==> config.mk <==
export PLATFORM = ihp-sg13g2
export DESIGN_NAME = bcd_count_ctrl_flat
export DESIGN_NICKNAME = d
export VERILOG_FILES = /design/src/rtl/bcd_count_ctrl_if.sv /design/src/rtl/bcd_count_ctrl.sv /design/src/flat_wrapper.sv
export SDC_FILE = /design/constraint.sdc
export NUM_CORES = 1
export LEC_CHECK = 0
export CAP_MARGIN = 25
export CORE_AREA = 18 18 81 84
export DETAILED_ROUTE_END_ITERATION = 8
export DIE_AREA = 0 0 99 102
export DONT_BUFFER_PORTS = 1
export PLACE_DENSITY = 0.45
export SLEW_MARGIN = 20
export SYNTH_ARGS = -nofsm -noshare
export SYNTH_HDL_FRONTEND = slang
export SYNTH_SLANG_ARGS = --single-unit
==> constraint.sdc <==
create_clock -name clk -period 0.95 [get_ports clk]
set_input_delay 0 -clock clk [delete_from_list [all_inputs] [get_ports clk]]
set_output_delay 0 -clock clk [all_outputs]
set_load 0.05 [all_outputs]
==> src/rtl/bcd_count_ctrl_if.sv <==
// Command handshake bundle for bcd_count_ctrl: requester drives valid/dir/target,
// the controller answers with ready.
interface bcd_count_ctrl_if;
  logic       cmd_valid;
  logic       cmd_ready;
  logic       cmd_dir;
  logic [3:0] cmd_target;

  modport master (output cmd_valid, cmd_dir, cmd_target, input  cmd_ready);
  modport slave  (input  cmd_valid, cmd_dir, cmd_target, output cmd_ready);
endinterface

==> src/rtl/bcd_count_ctrl.sv <==
// Steps an external up/down BCD counter until it shows a commanded digit.
// Optional BCD_CTRL_TIMEOUT_EN: abort to ERR after 10 enabled steps without a match.
module bcd_count_ctrl (
  input  logic                   clk,
  input  logic                   rst,
  bcd_count_ctrl_if.slave        cmd,
  input  logic                   abort,
  input  logic [3:0]             cnt_val,
  output logic                   cnt_en,
  output logic                   cnt_x,
  output logic                   busy,
  output logic                   done,
  output logic                   err,
  output logic [3:0]             steps
);

  typedef enum logic [1:0] {IDLE, RUN, DONE, ERR} state_t;

  state_t     state, state_nxt;
  logic [3:0] tgt;
  logic       dir;
  logic       hit;
  logic       accept;

  assign hit    = (cnt_val == tgt);
  assign accept = (state == IDLE) && cmd.cmd_valid;

  always_comb begin
    state_nxt     = state;
    cmd.cmd_ready = 1'b0;
    cnt_en        = 1'b0;
    busy          = 1'b1;
    done          = 1'b0;
    err           = 1'b0;
    cnt_x         = dir;
    unique case (state)
      IDLE: begin
        cmd.cmd_ready = 1'b1;
        busy          = 1'b0;
        if (cmd.cmd_valid)
          state_nxt = (cmd.cmd_target > 4'd9 || cnt_val > 4'd9) ? ERR : RUN;
      end
      RUN: begin
        // Enable is purely combinational so abort and reset cut it in the same cycle.
        cnt_en = !hit && !abort;
        if (abort)
          state_nxt = IDLE;
        else if (hit)
          state_nxt = DONE;
`ifdef BCD_CTRL_TIMEOUT_EN
        else if (cnt_en && steps == 4'd9)
          state_nxt = ERR;
`endif
      end
      DONE: begin
        done      = 1'b1;
        state_nxt = IDLE;
      end
      ERR: begin
        err       = 1'b1;
        state_nxt = IDLE;
      end
      default: state_nxt = IDLE;
    endcase
  end

  always_ff @(posedge clk or negedge rst) begin
    if (!rst) begin
      state <= IDLE;
      tgt   <= 4'd0;
      dir   <= 1'b0;
      steps <= 4'd0;
    end else begin
      state <= state_nxt;
      if (accept) begin
        tgt   <= cmd.cmd_target;
        dir   <= cmd.cmd_dir;
        steps <= 4'd0;
      end else if (cnt_en && steps != 4'hF) begin
        steps <= steps + 4'd1;
      end
    end
  end

endmodule
==> src/flat_wrapper.sv <==
// flat-port wrapper written by rule: the top's interface ports become plain ports
module bcd_count_ctrl_flat 
  (clk, rst, abort, cnt_val, cnt_en, cnt_x, busy, done, err, steps, cmd_cmd_valid, cmd_cmd_dir, cmd_cmd_target, cmd_cmd_ready);
  bcd_count_ctrl_if cmd_i ();
  input  logic clk;
  input  logic rst;
  input  logic abort;
  input  logic [3:0] cnt_val;
  output logic cnt_en;
  output logic cnt_x;
  output logic busy;
  output logic done;
  output logic err;
  output logic [3:0] steps;
  input wire logic [$bits(cmd_i.cmd_valid)-1:0] cmd_cmd_valid;
  input wire logic [$bits(cmd_i.cmd_dir)-1:0] cmd_cmd_dir;
  input wire logic [$bits(cmd_i.cmd_target)-1:0] cmd_cmd_target;
  output wire logic [$bits(cmd_i.cmd_ready)-1:0] cmd_cmd_ready;
  assign cmd_i.cmd_valid = cmd_cmd_valid;
  assign cmd_i.cmd_dir = cmd_cmd_dir;
  assign cmd_i.cmd_target = cmd_cmd_target;
  assign cmd_cmd_ready = cmd_i.cmd_ready;
  bcd_count_ctrl u_core (.clk(clk), .rst(rst), .cmd(cmd_i), .abort(abort), .cnt_val(cnt_val), .cnt_en(cnt_en), .cnt_x(cnt_x), .busy(busy), .done(done), .err(err), .steps(steps));
endmodule
==> results by group <==
STA
  • Final Critical Period: 0.860 ns
  • Number of max-fanout violations in the final report: 0
  • Setup TNS Final: 0 ns
  • Fmax achieved: 1.16 GHz
  • Final count of pins violating max slew: 0
  • Hold Violations, Final: 0
  • Transition at the pin with the smallest max-transition slack: 0.225 ns
  • Largest clock skew in the final design: 0.00686 ns
  • Minimum hold slack: 0.0359 ns
  • Setup violators final: 0
  • RSZ-0062 raised after global routing: yes
  • Normalized max-slew margin: 0.910
  • Crit share post-route: 0.905

Synthesis
  • Avg Inst Size Synth: 18.6 um2
  • Top cell type by total area after synthesis: sg13g2_dfrbpq_1
  • Flops & latches, synth: 11
  • Share of synthesized area occupied by flip-flops and latches: 0.527
  • Number of warnings printed during yosys synthesis: 1
  • Most used standard cell by instance count after synthesis: sg13g2_dfrbpq_1
  • Gate count after technology mapping: 55
  • Top area cells in the synthesized netlist: sg13g2_dfrbpq_1 53%, sg13g2_mux2_1 8.9%, sg13g2_and4_1 5.7%
  • Cell area after synthesis: 0.00102 mm2
  • Main flop type after synthesis: sg13g2_dfrbpq_1
  • Ranking of synthesized cells by instance count: 11 x sg13g2_dfrbpq_1, 5 x sg13g2_mux2_1, 5 x sg13g2_nand2_1, 5 x sg13g2_o21ai_1
  • Cell variety after synth: 18
  • Number of nets in the synthesized netlist: 68
  • Top cell type's share of synthesized area: 0.527

Power and ir drop
  • PwrDens: 1360 mW/mm2
  • Relative contribution of combinational cells to total power: 0.367
  • Power dissipated by switching net loads: 0.578 mW
  • P_leak: 175 nW
  • Flop pwr share: 0.539
  • Switching share of total power: 0.327
  • Share of total power in the clock network: 0.094
  • Highest ir drop seen on vdd: 4350 uV
  • Internal power component: 1.19 mW

Floorplanning
  • Die outline height: 102 um
  • Die boundary width: 99 um
  • Initial core utilization: 0.255
  • Count of pins on the block boundary: 23
  • Total number of tap cells: 0
  • Placeable core region: 0.00401 mm2
  • Number of placement rows: 17
  • Die area: 0.0101 mm2

Drt
  • Wl on Metal2: 1.11 mm
  • Vias: 453
  • Metal4 WL post-DR: 73 um
  • Routed via count divided by cell count: 5.81
  • Detailed Route WL: 2.09 mm
  • Routed Metal3 length: 904 um
  • Uppermost routed layer: Metal4
  • Iteration-0 DRC count of the detailed router: 44
  • Detailed-router iteration count before antenna repair: 4
  • Number of design rule violations left after detail routing: 0
  • Residual antenna-violating net count after detailed routing: 0
  • Mean routed wirelength per cell: 26.7 um

Setup path
  • Capturing point of the worst reg2reg path: u_core.steps[1]
  • Critical R2R Launch: u_core.tgt[0]
  • Kind of end point of the critical path: primary output
  • Critical path peak fanout: 4
  • Type of the setup path with the least slack: flip-flop to primary output
  • Cell depth of the worst flop-to-flop path: 5
  • Register-to-register setup slack: 0.10 ns
  • Startpoint types: flip-flop
  • Required time worst endpoint: 0.95 ns
  • Slowest cell on the critical path: sg13g2_dfrbpq_2
  • Data arrival time of the worst path: 0.86 ns
  • Crit-path max cell delay: 0.21 ns
  • Crit-path cells: nor2_2, nand2_1, buf_1, nor2_1, buf_8

Global route
  • Number of antenna violations at the first check in global routing: 0
  • Total routing usage reported by global routing: 0.0312
  • Remaining Overflow, GRT: 0
  • Pin count of the biggest net entering global routing: 12
  • Number of global-route vias before repair: 459
  • Global-route wire length before repair: 3.28 mm

Final layout
  • Non-filler instance count after layout: 78
  • Layout overhead on the synthesized area: 26.8%
  • Net count reported at finish: 92
  • Post-layout utilization of the core: 0.324
  • Antenna fix cells: 0
  • Fraction of layout cells with a size suffix above 1: 0.179

Min path
  • Hold Path Cell Cnt: 3
  • Min-Delay Endpoint: u_core.state[1]
  • Min-delay worst type: primary input to flip-flop
  • Min-Delay Startpoint: cnt_val[3]

Clocking
  • Number of buffers on the longest clock path: 2
  • Clock input transition at the sequential cells of the worst setup and hold paths: 0.06 ns
  • H-tree depth: 1
  • Master cell of the clock root buffer: sg13g2_buf_2
  • Number of sinks handled by clock tree synthesis: 11
  • Clock tree from TritonCTS: built
  • Number of buffers inserted during clock tree synthesis: 3
  • Clk Latency, worst-skew pair: 0.17 ns

Outcome
  • Status: finished clean

Job
  • Max-cap violations: 0

Placement
  • Final RePlAce weighted congestion: 0.486
  • Count of input and output buffers: 0
  • Placed cell count: 66
  • Hpwl dp: 1.67 mm
[worst max-delay path: cells and delay by family (launching register included)]
family / cells / cell delay, ns
and+or+nand+nor: 3 / 0.27
DFF: 1 / 0.21
buffers and inverters: 2 / 0.22
[layer usage]
layer	global-route usage	up-vias
Metal1	-	249
Metal2	0.0856	188
Metal3	0.0435	16
Metal4	0	0
Metal5	0	-
[final cells by class]
class | instances | area, um2
Clock buffer | 3 | 27.2
Clock inverter | 1 | 5.44
Fill cell | 273 | 2710
Inverter | 3 | 16.3
Multi-Input combinational cell | 40 | 466
Sequential cell | 11 | 546
Timing Repair Buffer | 20 | 236
[kinds of logic (layout without fill, tap and decap cells)]
family / Yosys count / after routing / synth area share
simple gates: 21 / 21 / 0.200
flops: 11 / 11 / 0.527
compound gates: 10 / 10 / 0.103
mux: 5 / 5 / 0.0887
xor+xnor: 4 / 4 / 0.0567
buf+inv: 4 / 27 / 0.0248
[power by group through the flow]
| stage | Clock, mW | Sequential, mW | Combinational [mW] |
|---|---|---|---|
| floorplan | 0 | 1.03 | 0.391 |
| global placement | 0 | 0.945 | 0.601 |
| detailed placement | 0 | 0.948 | 0.597 |
| CTS | 0.173 | 0.936 | 0.626 |
| global route | 0.191 | 0.966 | 0.705 |
| finish | 0.167 | 0.951 | 0.648 |
[flip-flops by register name (all words and copies together) (netlist names)]
register,count
u_core.steps,4
u_core.tgt,4
u_core.cnt_x,1
u_core.state,2
[placed cells by master, fill, tap and decap left out, types with 2 or more instances in the layout]
cell type             netlist  final
sg13g2_a21oi_1              2      2
sg13g2_dfrbpq_1            11      7
sg13g2_nor2_2               0      2
sg13g2_inv_1                3      4
sg13g2_xnor2_1              4      4
sg13g2_and4_1               4      4
sg13g2_dfrbpq_2             0      4
sg13g2_mux2_1               5      5
sg13g2_buf_2                1      5
sg13g2_o21ai_1              5      5
sg13g2_dlygate4sd3_1        0      7
sg13g2_nor2_1               4      2
sg13g2_and2_1               3      3
sg13g2_buf_1                0      9
sg13g2_a221oi_1             2      2
sg13g2_nand2_1              5      5
[worst max path at each step]
stage | depth (start not counted) | slack (ns) | end | startpoint
floorplan | 4 | 0.02 | u_core.tgt[0] | u_core.state[0]
global placement | 5 | 0.06 | u_core.steps[1] | u_core.tgt[0]
detailed placement | 5 | 0.05 | u_core.steps[1] | u_core.tgt[1]
CTS | 5 | 0.004 | cnt_en | u_core.state[1]
global route | 5 | -0.01 | u_core.steps[1] | u_core.tgt[0]
finish | 5 | 0.09 | cnt_en | u_core.state[1]
[through the flow]
step	setup WS [ns]	power, mW	area (um2)
2_1_floorplan	0.0161	1.42	1040
3_3_place_gp	0.0624	1.55	1110
3_5_place_dp	0.0539	1.55	1110
4_1_cts	0.00366	1.73	1260
5_1_grt	-0.0103	1.86	1300
6_report	0.0902	1.77	1300
[repair_timing]
item	in CTS	in global routing
pin swaps	0	2
hold buffers	7	0
resized for setup	1	8
hold endpoints to repair	18	0
setup buffers	0	1
endpoints found under the setup margin	1	5
No activity file was read; power rests on OpenSTA's default activity.
